--- src/rtl/ddr_read_arbiter.sv ---
// Round-robin, burst-locked arbiter sharing one external read port among instr/feat/weight fetchers.
// Define ARB_PERF_CNT_EN to add per-master beat counters and a stall-cycle counter.
module ddr_read_arbiter #(
  parameter int ADDR_WIDTH   = 16,
  parameter int DATA_WIDTH   = 128,
  parameter int NARROW_WIDTH = 64,
  parameter int RD_LATENCY   = 1,
  parameter int MAX_BURST    = 16
) (
  input  logic                    clk,
  input  logic                    rst,
  input  logic                    instr_req,
  input  logic [ADDR_WIDTH-1:0]   instr_addr,
  output logic [NARROW_WIDTH-1:0] instr_data,
  output logic                    instr_valid,
  input  logic                    feat_req,
  input  logic [ADDR_WIDTH-1:0]   feat_addr,
  output logic [DATA_WIDTH-1:0]   feat_data,
  output logic                    feat_valid,
  input  logic                    w_req,
  input  logic [ADDR_WIDTH-1:0]   w_addr,
  output logic [NARROW_WIDTH-1:0] w_data,
  output logic                    w_valid,
  output logic [ADDR_WIDTH-1:0]   mem_addr,
  output logic                    mem_rd_en,
  input  logic [DATA_WIDTH-1:0]   mem_data,
  output logic [1:0]              grant_id,
  output logic                    busy
`ifdef ARB_PERF_CNT_EN
  ,
  output logic [31:0]             perf_instr_beats,
  output logic [31:0]             perf_feat_beats,
  output logic [31:0]             perf_w_beats,
  output logic [31:0]             perf_stall_cycles
`endif
);

  localparam int CNT_W = (MAX_BURST > 1) ? $clog2(MAX_BURST) : 1;

  typedef enum logic {IDLE, GRANT} state_t;

  state_t            state, state_nx;
  logic [1:0]        owner, owner_nx;
  logic [1:0]        last_owner, last_nx;
  logic [CNT_W-1:0]  burst_cnt, burst_nx;

  logic [3:0]        req_vec;
  logic              owner_req;
  logic              issue;
  logic              release_now;
  logic              arbitrate;
  logic [1:0]        scan_base, cand1, cand2, pick;
  logic              found;

  logic [RD_LATENCY-1:0] tag_vld;
  logic [1:0]            tag_own [RD_LATENCY];
  logic                  ret_vld;
  logic [1:0]            ret_own;

  function automatic logic [1:0] inc3(input logic [1:0] x);
    return (x == 2'd2) ? 2'd0 : x + 2'd1;
  endfunction

  assign req_vec   = {1'b0, w_req, feat_req, instr_req};
  assign owner_req = req_vec[owner];
  assign issue     = (state == GRANT) && owner_req;
  // Releasing on the last beat lets the next owner issue on the very next cycle.
  assign release_now = (state == GRANT) &&
                       (!owner_req || (burst_cnt == CNT_W'(MAX_BURST - 1)));
  assign arbitrate = (state == IDLE) || release_now;
  assign scan_base = release_now ? owner : last_owner;
  assign cand1     = inc3(scan_base);
  assign cand2     = inc3(cand1);

  always_comb begin
    found = 1'b1;
    pick  = 2'd0;
    if (req_vec[cand1])          pick = cand1;
    else if (req_vec[cand2])     pick = cand2;
    else if (req_vec[scan_base]) pick = scan_base;
    else                         found = 1'b0;
  end

  always_comb begin
    state_nx = state;
    owner_nx = owner;
    last_nx  = last_owner;
    burst_nx = burst_cnt;
    if (issue) burst_nx = burst_cnt + CNT_W'(1);
    if (release_now) last_nx = owner;
    if (arbitrate) begin
      burst_nx = '0;
      if (found) begin
        state_nx = GRANT;
        owner_nx = pick;
      end else begin
        state_nx = IDLE;
      end
    end
  end

  always_ff @(posedge clk) begin
    if (rst) begin
      state      <= IDLE;
      owner      <= 2'd0;
      last_owner <= 2'd2;
      burst_cnt  <= '0;
    end else begin
      state      <= state_nx;
      owner      <= owner_nx;
      last_owner <= last_nx;
      burst_cnt  <= burst_nx;
    end
  end

  always_comb begin
    mem_addr = '0;
    if (issue) begin
      case (owner)
        2'd0:    mem_addr = instr_addr;
        2'd1:    mem_addr = feat_addr;
        2'd2:    mem_addr = w_addr;
        default: mem_addr = '0;
      endcase
    end
  end

  assign mem_rd_en = issue;
  assign grant_id  = (state == GRANT) ? owner : 2'd3;

  // Each stage carries {vld, owner} so returned beats are steered without lookup.
  always_ff @(posedge clk) begin
    if (rst) begin
      tag_vld <= '0;
      for (int i = 0; i < RD_LATENCY; i++) tag_own[i] <= 2'd0;
    end else begin
      tag_vld[0] <= issue;
      tag_own[0] <= owner;
      for (int i = 1; i < RD_LATENCY; i++) begin
        tag_vld[i] <= tag_vld[i-1];
        tag_own[i] <= tag_own[i-1];
      end
    end
  end

  assign ret_vld     = tag_vld[RD_LATENCY-1];
  assign ret_own     = tag_own[RD_LATENCY-1];
  assign busy        = |tag_vld;
  assign instr_valid = ret_vld && (ret_own == 2'd0);
  assign feat_valid  = ret_vld && (ret_own == 2'd1);
  assign w_valid     = ret_vld && (ret_own == 2'd2);
  assign instr_data  = instr_valid ? mem_data[NARROW_WIDTH-1:0] : '0;
  assign feat_data   = feat_valid  ? mem_data : '0;
  assign w_data      = w_valid     ? mem_data[NARROW_WIDTH-1:0] : '0;

`ifdef ARB_PERF_CNT_EN
  always_ff @(posedge clk) begin
    if (rst) begin
      perf_instr_beats  <= '0;
      perf_feat_beats   <= '0;
      perf_w_beats      <= '0;
      perf_stall_cycles <= '0;
    end else begin
      if (issue && owner == 2'd0 && perf_instr_beats != '1) perf_instr_beats <= perf_instr_beats + 32'd1;
      if (issue && owner == 2'd1 && perf_feat_beats  != '1) perf_feat_beats  <= perf_feat_beats + 32'd1;
      if (issue && owner == 2'd2 && perf_w_beats     != '1) perf_w_beats     <= perf_w_beats + 32'd1;
      if ((|req_vec) && !issue && perf_stall_cycles != '1)
        perf_stall_cycles <= perf_stall_cycles + 32'd1;
    end
  end
`endif

endmodule

--- config.mk ---
export PLATFORM = asap7
export DESIGN_NAME = ddr_read_arbiter
export DESIGN_NICKNAME = d
export VERILOG_FILES = /design/src/rtl/ddr_read_arbiter.sv
export SDC_FILE = /design/constraint.sdc
export NUM_CORES = 1
export LEC_CHECK = 0
export BUFFER_PORTS_ARGS = -buffer_cell BUFx2_ASAP7_75t_R
export CAP_MARGIN = 20
export CORE_AREA = 0.5 0.5 15.5 15.7
export CORNER = TC
export CTS_BUF_LIST = BUFx16f_ASAP7_75t_R
export DETAILED_ROUTE_END_ITERATION = 8
export DIE_AREA = 0 0 16 16.2
export SETUP_SLACK_MARGIN = 30.0
export SLEW_MARGIN = 10
export SYNTH_ARGS = -nofsm -noshare
export SYNTH_HDL_FRONTEND = slang
export SYNTH_SLANG_ARGS = --single-unit
--- constraint.sdc ---
# times in ps, capacitances in fF
create_clock -name clk -period 295 [get_ports clk]
set_input_delay 44.25 -clock clk [delete_from_list [all_inputs] [get_ports clk]]
set_output_delay 44.25 -clock clk [all_outputs]
set_load 3 [all_outputs]
Yosys cells after proc, flatten, opt, wreduce, memory -nomap -nowiden
Memories as Yosys holds them, arrays and structs flattened.
Index checks and enable logic that the tools add are counted.
{"block": "totals", "reg_bits": 10, "n_memories": 1, "ram_bits": 2}
{"name": "tag_own", "words": 1, "width": 2, "rd": 1, "rd_ports_with_merged_regs": 0, "wr": 1, "line": "56", "source": "logic [1:0] tag_own [RD_LATENCY];"}
{"block": "classes", "n_reduce_logical": 13, "magnitude_cmp": 4, "n_addsub": 3, "n_mux": 29, "n_bitwise": 1, "n_eq_ne": 7}
{"op": "2-to-1 mux 128 bit", "count": 1}
{"op": "2-to-1 mux 64 bit", "count": 2}
{"op": "one-hot mux 16 bit (3 select lines)", "count": 1}
{"op": "2-to-1 mux 16 bit", "count": 1}
{"op": "2-to-1 mux 2 bit", "count": 8}
{"op": "< comparator 2 x 3 -> 1 bit (second input constant)", "count": 4}
{"op": "2-to-1 mux 1 bit", "count": 12}
{"op": "binary-select mux 1 bit (select 2 bit)", "count": 4}
{"op": "== test 2 bit (second input constant)", "count": 4}
{"op": "logical AND 1 bit", "count": 5}
{"op": "adder 2 x 1 -> 2 bit (second input constant)", "count": 2}
{"op": "adder 4 x 1 -> 4 bit (second input constant)", "count": 1}
{"op": "== test 2 x 1 -> 1 bit (second input constant)", "count": 2}
{"op": "== test 4 bit (second input constant)", "count": 1}
{"op": "zero test 2 bit", "count": 2}
{"op": "OR reduction 2 bit", "count": 2}
{"op": "logical OR 1 bit", "count": 2}
{"op": "AND reduction 2 bit", "count": 1}
{"op": "zero test 1 bit", "count": 1}
{"op": "inverter 1 bit", "count": 1}

Depth between registers and ports, before layout
Gate-level depths: netlist of the first run.
{"block": "depth", "word_depth": 15, "mapped_depth": 8, "mapped_depth_nobuf": 7}

Worst setup path before layout of the first run
Ideal clock, no wire load.
{"block": "synth_timing", "path_kind": "reg2reg", "start": "register owner[1]", "end": "register owner[1]", "arrival_ps": 304.8, "setup_ps": 6.8, "path_slack_ps": -16.5, "period_less_slack_ps": 311.5, "t_required_ps": 288.2, "path_stages_with_launch": 8, "n_path_buf": 0, "cell_sequence": "DFFHQNx1 AND2x2 AO21x1 AND4x1 OR4x2 AO21x1 AO222x2 OA211x2"}
{"block": "synth_between", "elab_chain_cells": 15}
{"element": "start, declared", "line": "43", "source": "logic [1:0] owner, owner_nx;"}
{"element": "start signal, assigned", "line": "110", "source": "owner <= owner_nx;"}
{"element": "binary-select mux 1 bit (select 2 bit)", "line": "65", "source": "assign owner_req = req_vec[owner];"}
{"element": "2-to-1 mux 1 bit (implied by the code)", "line": "65"}
{"element": "zero test 1 bit", "line": "69", "source": "(!owner_req || (burst_cnt == CNT_W'(MAX_BURST - 1)));"}
{"element": "logical OR 1 bit", "line": "69"}
{"element": "logical AND 1 bit", "line": "68", "source": "assign release_now = (state == GRANT) &&"}
{"element": "2-to-1 mux 2 bit"}
{"element": "adder 2 x 1 -> 2 bit or == test 2 bit (tied branches)", "line": "61", "source": "return (x == 2'd2) ? 2'd0 : x + 2'd1;"}
{"element": "2-to-1 mux 2 bit", "line": "61"}
{"element": "adder 2 x 1 -> 2 bit or == test 2 bit (tied branches)", "line": "61"}
{"element": "2-to-1 mux 2 bit", "line": "61"}
{"element": "binary-select mux 1 bit (select 2 bit)", "line": "79", "source": "else if (req_vec[cand2]) pick = cand2;"}
{"element": "2-to-1 mux 1 bit (implied by the code)", "line": "79"}
{"element": "2-to-1 mux 1 bit", "line": "79"}
{"element": "2-to-1 mux 1 bit", "line": "78", "source": "if (req_vec[cand1]) pick = cand1;"}
{"element": "AND reduction 2 bit (no source line)"}
Parallel ways exist; a longest one is shown, timed or not. The select of a mux whose other input is x is not followed.
A chain may end at the register's enable or synchronous reset.

Final worst setup path of the first run
{"block": "layout_timing", "start": "register owner[1]", "end": "output port mem_rd_en"}
{"block": "layout_between", "elab_chain_cells": 3}
{"element": "binary-select mux 1 bit (select 2 bit)", "line": "65"}
{"element": "2-to-1 mux 1 bit (implied by the code)", "line": "65"}
{"element": "logical AND 1 bit", "line": "66", "source": "assign issue = (state == GRANT) && owner_req;"}
{"element": "end, declared", "line": "25", "source": "output logic mem_rd_en,"}
No other way between the ends. The select of a mux whose other input is x is not followed.

==> flow_summary.ini, run 1 <==
[run_status]
outcome = finished, violations left
violations = setup timing

[finish]
nets = 1125
drive_gt1_frac = 0.897
num_antenna_cells = 0
multi_input_area_um2 = 47.4
area_growth_pct = 204
stdcell_area_um2 = 124
nFillCells = 936
seq_area_um2 = 3.51

[timing]
tightest_slew_ps = 50.5
fin_crit_sh = 1.03
rsz0062_at_grt = yes
layout_min_cycle_time_ps = 303
setup_ws_ps = -8.00
fin_skew_ps = 1.26
finalHoldViolCount = 0
maxSlewViolCount = 0
slew_headroom = 0.842
fmax_mhz = 3300
final-setup-viol-count = 23
hold_slack_ps = 30.6

[floorplanning]
initial_utilization = 0.181
die_height_um = 16.2
row_count = 56
dieArea_um2 = 259
coreArea_um2 = 226
dieWidth_um = 16
ios = 460

[route]
drc = 0
first_iter_violations = 36
wl_per_cell_um = 2.67
wirelength_um = 2810
via_per_inst = 6.13
num_vias = 6462
first_pass_iters = 4
ant_nets = 0

[power]
finalPower_mw = 0.444
p_leak_nw = 239
p_per_area_nw_per_um2 = 3570
vdd_drop_max_uv = 2660

[logic_synthesis]
synth.yosys.seq_area_share = 0.0854
synth_flop_cell = DFFHQNx1
synth.area.top_cells = AND2x2, DFFHQNx1, BUFx2, AND3x1, AO22x1
netlist_area_um2 = 41.0
synth.distinct_cells = 29
yosys_warnings = 1
synth_top_cell_by_area = AND2x2
async_flop_share = 0
synthMostInstantiatedCell = AND2x2
syn_inst = 431
syn-num-nets = 612
synth_common_cells = AND2x2, BUFx2, AND3x1
yosys_register_bits = 12
syn-mean-instance-area_um2 = 0.0950
yosysTopAreaCellShare = 0.590

[hold_path]
holdCritPathClass = primary input to flop
hold_start = rst

[clock_tree]
clk_transition_reported_paths_ps = 8
cts_tree = done
clk_root_buffer_cell = BUFx16f
clockBufferDepth = 2
htree_levels = 1
cts_sinks = 12
postCtsHoldBufs = 0
cts_buffers = 3
worstSkewPairLatency_ps = 35

[setup_path]
critical_path_class = flop to primary output
crit_fanout = 7
cp-end-kind = primary output
crit_arrival_ps = 259
required_ps = 251
regToRegStartpoint = owner[1]
cp-start-kind = flop
startpoint = owner[1]

[grt]
grt_pass1_wl_um = 3440
grt_max_degree = 23
grt-ovfl-total = 0
first_global_vias = 6087
grt_use_total = 0.105

[flow_run]
maxCapViolCount = 0

[placed_design]
dpl.hpwl_um = 1690
port_buffers = 459
routabilityCongestion = 0.596
post_dp_cell_area_um2 = 77.4
dp_slack_ps = 1.14
==> per-stage QoR <==
stage           util  TNS (ps)  std cells
2_1_floorplan      -     -8.43        431
3_3_place_gp   0.342         0        989
3_5_place_dp   0.342         0        989
4_1_cts        0.451      -101       1031
5_1_grt        0.550      -345       1055
6_report       0.550      -106       1055
==> critical path: stages, from the launching register on <==
cell	delay, ps
DFFHQNx2	63
BUFx3	30
AND3x1	24
AO21x2	34
BUFx3	23
AND2x6	23
BUFx2	25
==> power by group <==
part | internal (mW) | leakage, nW | switching [mW]
sequential | 0.0541 | 2.72 | 0.00242
combinational | 0.165 | 234 | 0.129
clock | 0.0710 | 1.59 | 0.0222
==> metal layers <==
metal,wire length [um],global-route usage,vias up,share of wire
M1,-,-,2373,-
M2,912,0.201,3207,0.32
M3,1300,0.197,618,0.46
M4,327,0.0552,260,0.12
M5,271,0.0643,2,0.096
M6,0,0,2,0
M7,1,0,-,0.00036
==> cells in the final DEF, fill, tap and decap left out, types with 3 or more instances in the layout <==
master	instances
BUFx6f	258
AND2x4	226
BUFx2	195
AND2x2	50
BUFx12f	48
BUFx3	44
AND3x1	21
AO21x1	17
AO22x1	16
DFFHQNx1	11
INVx1	9
NAND2x1	5
AOI21x1	4
NOR2x1	4
AND3x4	3
BUFx16f	3
BUFx4f	3
==> kinds of logic after synthesis <==
group,Yosys count,synth area share
buffers and inverters,51,0.0890
AOI/OAI and AO/OA,49,0.137
and+or+nand+nor,318,0.685
xor gates and xnor gates,1,0.00392
DFF,12,0.0854
==> cell type report <==
cell class,count,area share
flip-flops and latches,12,0.0282
clock buffers,3,0.00774
multi-input cells,368,0.381
repair buffers,548,0.552
well taps,112,0.0263
clock inverters,1,0.000469
inverters,11,0.00445
==> registers in the layout, indices dropped and copies added, names as in the netlist <==
name	cells
burst_cnt	4
last_owner	2
owner	2
tag_own	2
busy	1
state	1
==> worst paths after layout <==
kind                            slack (ps)  cells after the start       endpoint
worst max-delay path                    -8                      6      mem_rd_en
worst min-delay path                    31                      2  tag_own[0][1]
worst max register to register        -0.8                      8       owner[1]
worst min register to register          80                      3   burst_cnt[3]
==> repair_timing <==
action                                  CTS  global route
gates cloned                             24            13
setup buffers                            14            11
endpoints found under the setup margin  276           279
pin swaps                                27            55
resized for setup                       455           447
No activity file was read; power rests on OpenSTA's default activity.
==> run 2, diff against run 1 <==
--- a/config.mk
+++ b/config.mk
@@ -5,13 +5,14 @@
 export SDC_FILE = /design/constraint.sdc
 export NUM_CORES = 1
 export LEC_CHECK = 0
-export BUFFER_PORTS_ARGS = -buffer_cell BUFx2_ASAP7_75t_R
 export CAP_MARGIN = 20
-export CORE_AREA = 0.5 0.5 15.5 15.7
+export CORE_AREA = 0.5 0.5 15.3 15.5
 export CORNER = TC
 export CTS_BUF_LIST = BUFx16f_ASAP7_75t_R
+export CTS_CLUSTER_DIAMETER = 5
 export DETAILED_ROUTE_END_ITERATION = 8
-export DIE_AREA = 0 0 16 16.2
+export DIE_AREA = 0 0 15.8 16
+export DONT_BUFFER_PORTS = 1
 export SETUP_SLACK_MARGIN = 30.0
 export SLEW_MARGIN = 10
 export SYNTH_ARGS = -nofsm -noshare
==> run 2 against run 1 <==
Effect of this change:
- the run now ends clean
- final cell count decreased by 47%
- critical path depth is 2 higher
- design area fell by 49%
- die area fell by 2.5%
- setup slack improved by 9.8 ps
- combinational power is 44% lower
- non-clock buffer count decreased by 493
- sequential power is essentially flat
- utilization shrank 26 points
==> flow_summary.ini, run 2 (synthesis gave the netlist of run 1 again) <==
[timing]
slew_headroom = 0.806
fin_crit_sh = 0.994
maxSlewViolCount = 0
layout_min_cycle_time_ps = 293
fin_skew_ps = 1.05
finalHoldViolCount = 0
rsz0062_at_grt = yes
setup_ws_ps = 1.84
fmax_mhz = 3410
tightest_slew_ps = 62.1
hold_slack_ps = 3.12
final-setup-viol-count = 0

[placed_design]
place_inst = 524
port_buffers = 0
dp_slack_ps = 1.78
dpl.hpwl_um = 1470
routabilityCongestion = 0.585

[route]
first_pass_iters = 2
wirelength_um = 1980
wl_per_cell_um = 3.54
drc = 0
num_vias = 4257
ant_nets = 0
via_per_inst = 7.60
first_iter_violations = 30

[finish]
largest_register = burst_cnt
area_growth_pct = 56.1
nets = 632
largest_register_ffs = 4
num_antenna_cells = 0
layout_commonest_cell = AND2x4
final_cells = 560
drive_gt1_frac = 0.820
most-common-layout-cells = AND2x4, AND2x2, BUFx12f

[grt]
grt_pass1_wl_um = 2270
grt_max_degree = 39
grt-ovfl-total = 0
first_global_vias = 3836
grt_use_total = 0.0735

[clock_tree]
clockBufferDepth = 2
cts_tree = done
cts_buffers = 3
worstSkewPairLatency_ps = 35
clk_transition_reported_paths_ps = 8
cts_sinks = 12
clk_root_buffer_cell = BUFx16f
htree_levels = 1

[setup_path]
required_ps = 325
timing.reg2reg.setup_slack_ps = 2
startpoint = owner[1]
crit_fanout = 4
cp-end-kind = flop
cp-start-kind = flop
crit_arrival_ps = 324
critical_path_class = flop to flop
regToRegStartpoint = owner[1]

[hold_path]
hold_start = rst
holdCritPathClass = primary input to flop

[floorplanning]
die_height_um = 16
dieWidth_um = 15.8
row_count = 55
ios = 460
initial_utilization = 0.187
dieArea_um2 = 253
coreArea_um2 = 219

[power]
p_per_area_nw_per_um2 = 4950
p_leak_nw = 101
vdd_drop_max_uv = 2710

[run_status]
outcome = complete, no violations

[flow_run]
maxCapViolCount = 0
==> run 2: timing repair <==
item,4_1_cts,5_1_grt
setup buffers,2,9
gates cloned,4,17
endpoints found under the setup margin,182,247
gates resized for setup,70,230
pin swaps,6,136
hold buffers,0,0
==> run 2: area by class of cell <==
class                      count  area [um^2]
tap                          110         3.21
timing repair buffer          55         10.1
clock buffer                   3        0.962
inverter                      11        0.554
sequential                    12         3.51
clock inverter                 1       0.0583
fill                         891          155
multi-input combinational    368         45.6
==> run 2: routing by layer <==
metal  share of wire  track usage  wire length [um]
M2              0.30        0.129               588
M3              0.37        0.116               728
M4              0.21       0.0659               411
M5              0.12       0.0573               247
M6            0.0040      0.00364                 8
M7                 0            0                 0
==> run 2: worst paths after layout <==
check	depth (start not counted)	endpoint
worst min-delay path	1	tag_own[0][1]
worst max-delay path	8	owner[1]
worst max register to register	8	owner[1]
worst min register to register	2	burst_cnt[3]
==> run 2: where the power goes <==
group / leakage (nW) / internal, mW / total, mW / switching (mW)
Sequential: 2.72 / 0.0541 / 0.0566 / 0.00248
Clock: 1.59 / 0.0710 / 0.0935 / 0.0225
Combinational: 97.2 / 0.0840 / 0.166 / 0.0824
==> run 2: metrics by stage <==
step            util  power [mW]  setup TNS (ps)  area, um^2
5_1_grt        0.292       0.326           -27.7        63.9
3_5_place_dp   0.198       0.188               0        43.4
3_3_place_gp   0.198       0.188               0        43.4
4_1_cts        0.218       0.295               0        47.8
6_report       0.292       0.317               0        63.9
2_1_floorplan      -       0.176           -8.43        41.1
==> run 2: worst max-delay path, cell delays in order, from the launching register on <==
cell and delay (ps):
DFFHQNx2 63, BUFx6f 25, INVx5 7, AO21x2 24, AOI211x1 19, OR4x2 50
AO21x1 26, AO222x2 38, OA211x2 35
==> run 3, diff against run 2 <==
--- a/config.mk
+++ b/config.mk
@@ -8,7 +8,7 @@
 export CAP_MARGIN = 20
 export CORE_AREA = 0.5 0.5 15.3 15.5
 export CORNER = TC
-export CTS_BUF_LIST = BUFx16f_ASAP7_75t_R
+export CTS_BUF_LIST = BUFx8_ASAP7_75t_R
 export CTS_CLUSTER_DIAMETER = 5
 export DETAILED_ROUTE_END_ITERATION = 8
 export DIE_AREA = 0 0 15.8 16
==> run 3 against run 2 <==
Effect of this change:
- the flow now finishes with violations (setup timing)
- hold slack better by 5.0 ps
- maximum frequency is 2.8% lower
- non-clock buffer count is 28 higher
- global-route usage is 0.91 points higher
- power is 1.8% lower
- sequential share of layout area is 0.54 points lower
- die area stayed put
- critical path type is now flop to primary output
- setup slack worse by 8.4 ps
- combinational power is 16% higher
- clock power is 33% lower
- critical endpoint is now mem_addr[2]
==> flow_summary.ini, run 3 (synthesis gave the netlist of run 1 again) <==
[clock_tree]
htree_levels = 1
cts_sinks = 12
worstSkewPairLatency_ps = 43
clk_root_buffer_cell = BUFx8
cts_buffers = 3
clk_transition_reported_paths_ps = 12
cts_tree = done
clockBufferDepth = 2

[timing]
maxSlewViolCount = 0
fmax_mhz = 3320
setup_ws_ps = -6.58
hold_slack_ps = 8.08
tightest_slew_ps = 57.8
slew_headroom = 0.819
layout_min_cycle_time_ps = 302
tns_ps = -85.9
final-setup-viol-count = 16
rsz0062_at_grt = yes
fin_crit_sh = 1.02
finalHoldViolCount = 0
fin_skew_ps = 0.903

[power]
finalPower_mw = 0.311
vdd_drop_max_uv = 1790
p_leak_nw = 119
p_per_area_nw_per_um2 = 4380

[route]
via_per_inst = 7.44
ant_nets = 0
first_pass_iters = 2
wirelength_um = 2120
drc = 0
num_vias = 4380
wl_per_cell_um = 3.60
first_iter_violations = 32

[setup_path]
crit_buf_inv = 3
cp-end-kind = primary output
crit_top_cell = AO21x2
cp-start-kind = flop
cpMaxStageDelayCell = DFFHQNx2
crit_fanout = 4
cp_slowest_stage_delay_ps = 64
rr_worst_depth = 8
required_ps = 251
crit_arrival_ps = 257
cp.depth = 6
path_delay_family = flip-flops
critical_path_class = flop to primary output
cp_cell_sequence = BUFx6f, INVx5, AO21x2, AO21x2, BUFx3, AND3x2

[finish]
stdcell_area_um2 = 70.9
most-common-layout-cells = AND2x4, AND2x2, BUFx12f
drive_gt1_frac = 0.831
nets = 661
layout_commonest_cell = AND2x4
final_cells = 589
largest_register = burst_cnt
largest_register_ffs = 4
area_growth_pct = 73.2
num_antenna_cells = 0
final_core_util = 0.324

[hold_path]
holdCritPathClass = primary input to flop
holdPathStages = 2

[grt]
grt_max_degree = 39
grt-ovfl-total = 0
grt_pass1_wl_um = 2540
grt_use_total = 0.0826
first_global_vias = 4029

[floorplanning]
ios = 460
die_height_um = 16
row_count = 55
coreArea_um2 = 219
dieWidth_um = 15.8
dieArea_um2 = 253
initial_utilization = 0.187

[flow_run]
maxCapViolCount = 0

[placed_design]
routabilityCongestion = 0.585
place_inst = 524
dpl.hpwl_um = 1470
dp_slack_ps = 1.78
post_dp_cell_area_um2 = 43.4
port_buffers = 0

[run_status]
outcome = finished, violations left
violations = setup timing
run 3: cell types whose count changed in the layout (fill, tap and decap cells not counted), sizes merged:
| cell | delta |
|---|---|
| INV | -1 |
| BUF | +29 |
| AND3 | +1 |
run 3: final timing paths:
check	start	end	slack [ps]
worst max register to register	owner[1]	owner[1]	4
worst max-delay path	owner[1]	mem_addr[2]	-7
worst min-delay path	feat_req	owner[0]	8
worst min register to register	burst_cnt[3]	burst_cnt[3]	66
run 3: routing by layer:
metal / GRT usage / wire length (um) / part of all wire / vias up
M4: 0.0722 / 397 / 0.19 / 267
M5: 0.0589 / 246 / 0.12 / 4
M3: 0.132 / 806 / 0.38 / 594
M6: 0.00390 / 5 / 0.0024 / 0
M1: - / - / - / 1447
M2: 0.150 / 664 / 0.31 / 2068
M7: 0 / 0 / 0 / -
run 3: repair_timing:
action / in CTS / in global routing
setup buffers: 7 / 17
gates resized for setup: 233 / 157
hold endpoints to repair: 3 / 0
pin swaps: 102 / 104
hold buffers: 1 / 0
gates cloned: 14 / 22
setup endpoints to repair: 261 / 259
run 3: power breakdown:
part / total, mW / internal [mW] / leakage, nW / switching [mW]
Sequential: 0.0560 / 0.0537 / 2.72 / 0.00225
Clock: 0.0628 / 0.0457 / 0.955 / 0.0171
Combinational: 0.192 / 0.103 / 115 / 0.0893
Total: 0.311 / 0.202 / 119 / 0.109
run 3: final cells by class:
| type | instances | area (um^2) |
|---|---|---|
| well taps | 110 | 3.21 |
| clock buffers | 4 | 0.700 |
| fillers | 894 | 148 |
| inverters | 11 | 0.554 |
| multi-input cells | 369 | 48.0 |
| flip-flops and latches | 12 | 3.51 |
| repair buffers | 83 | 15.0 |
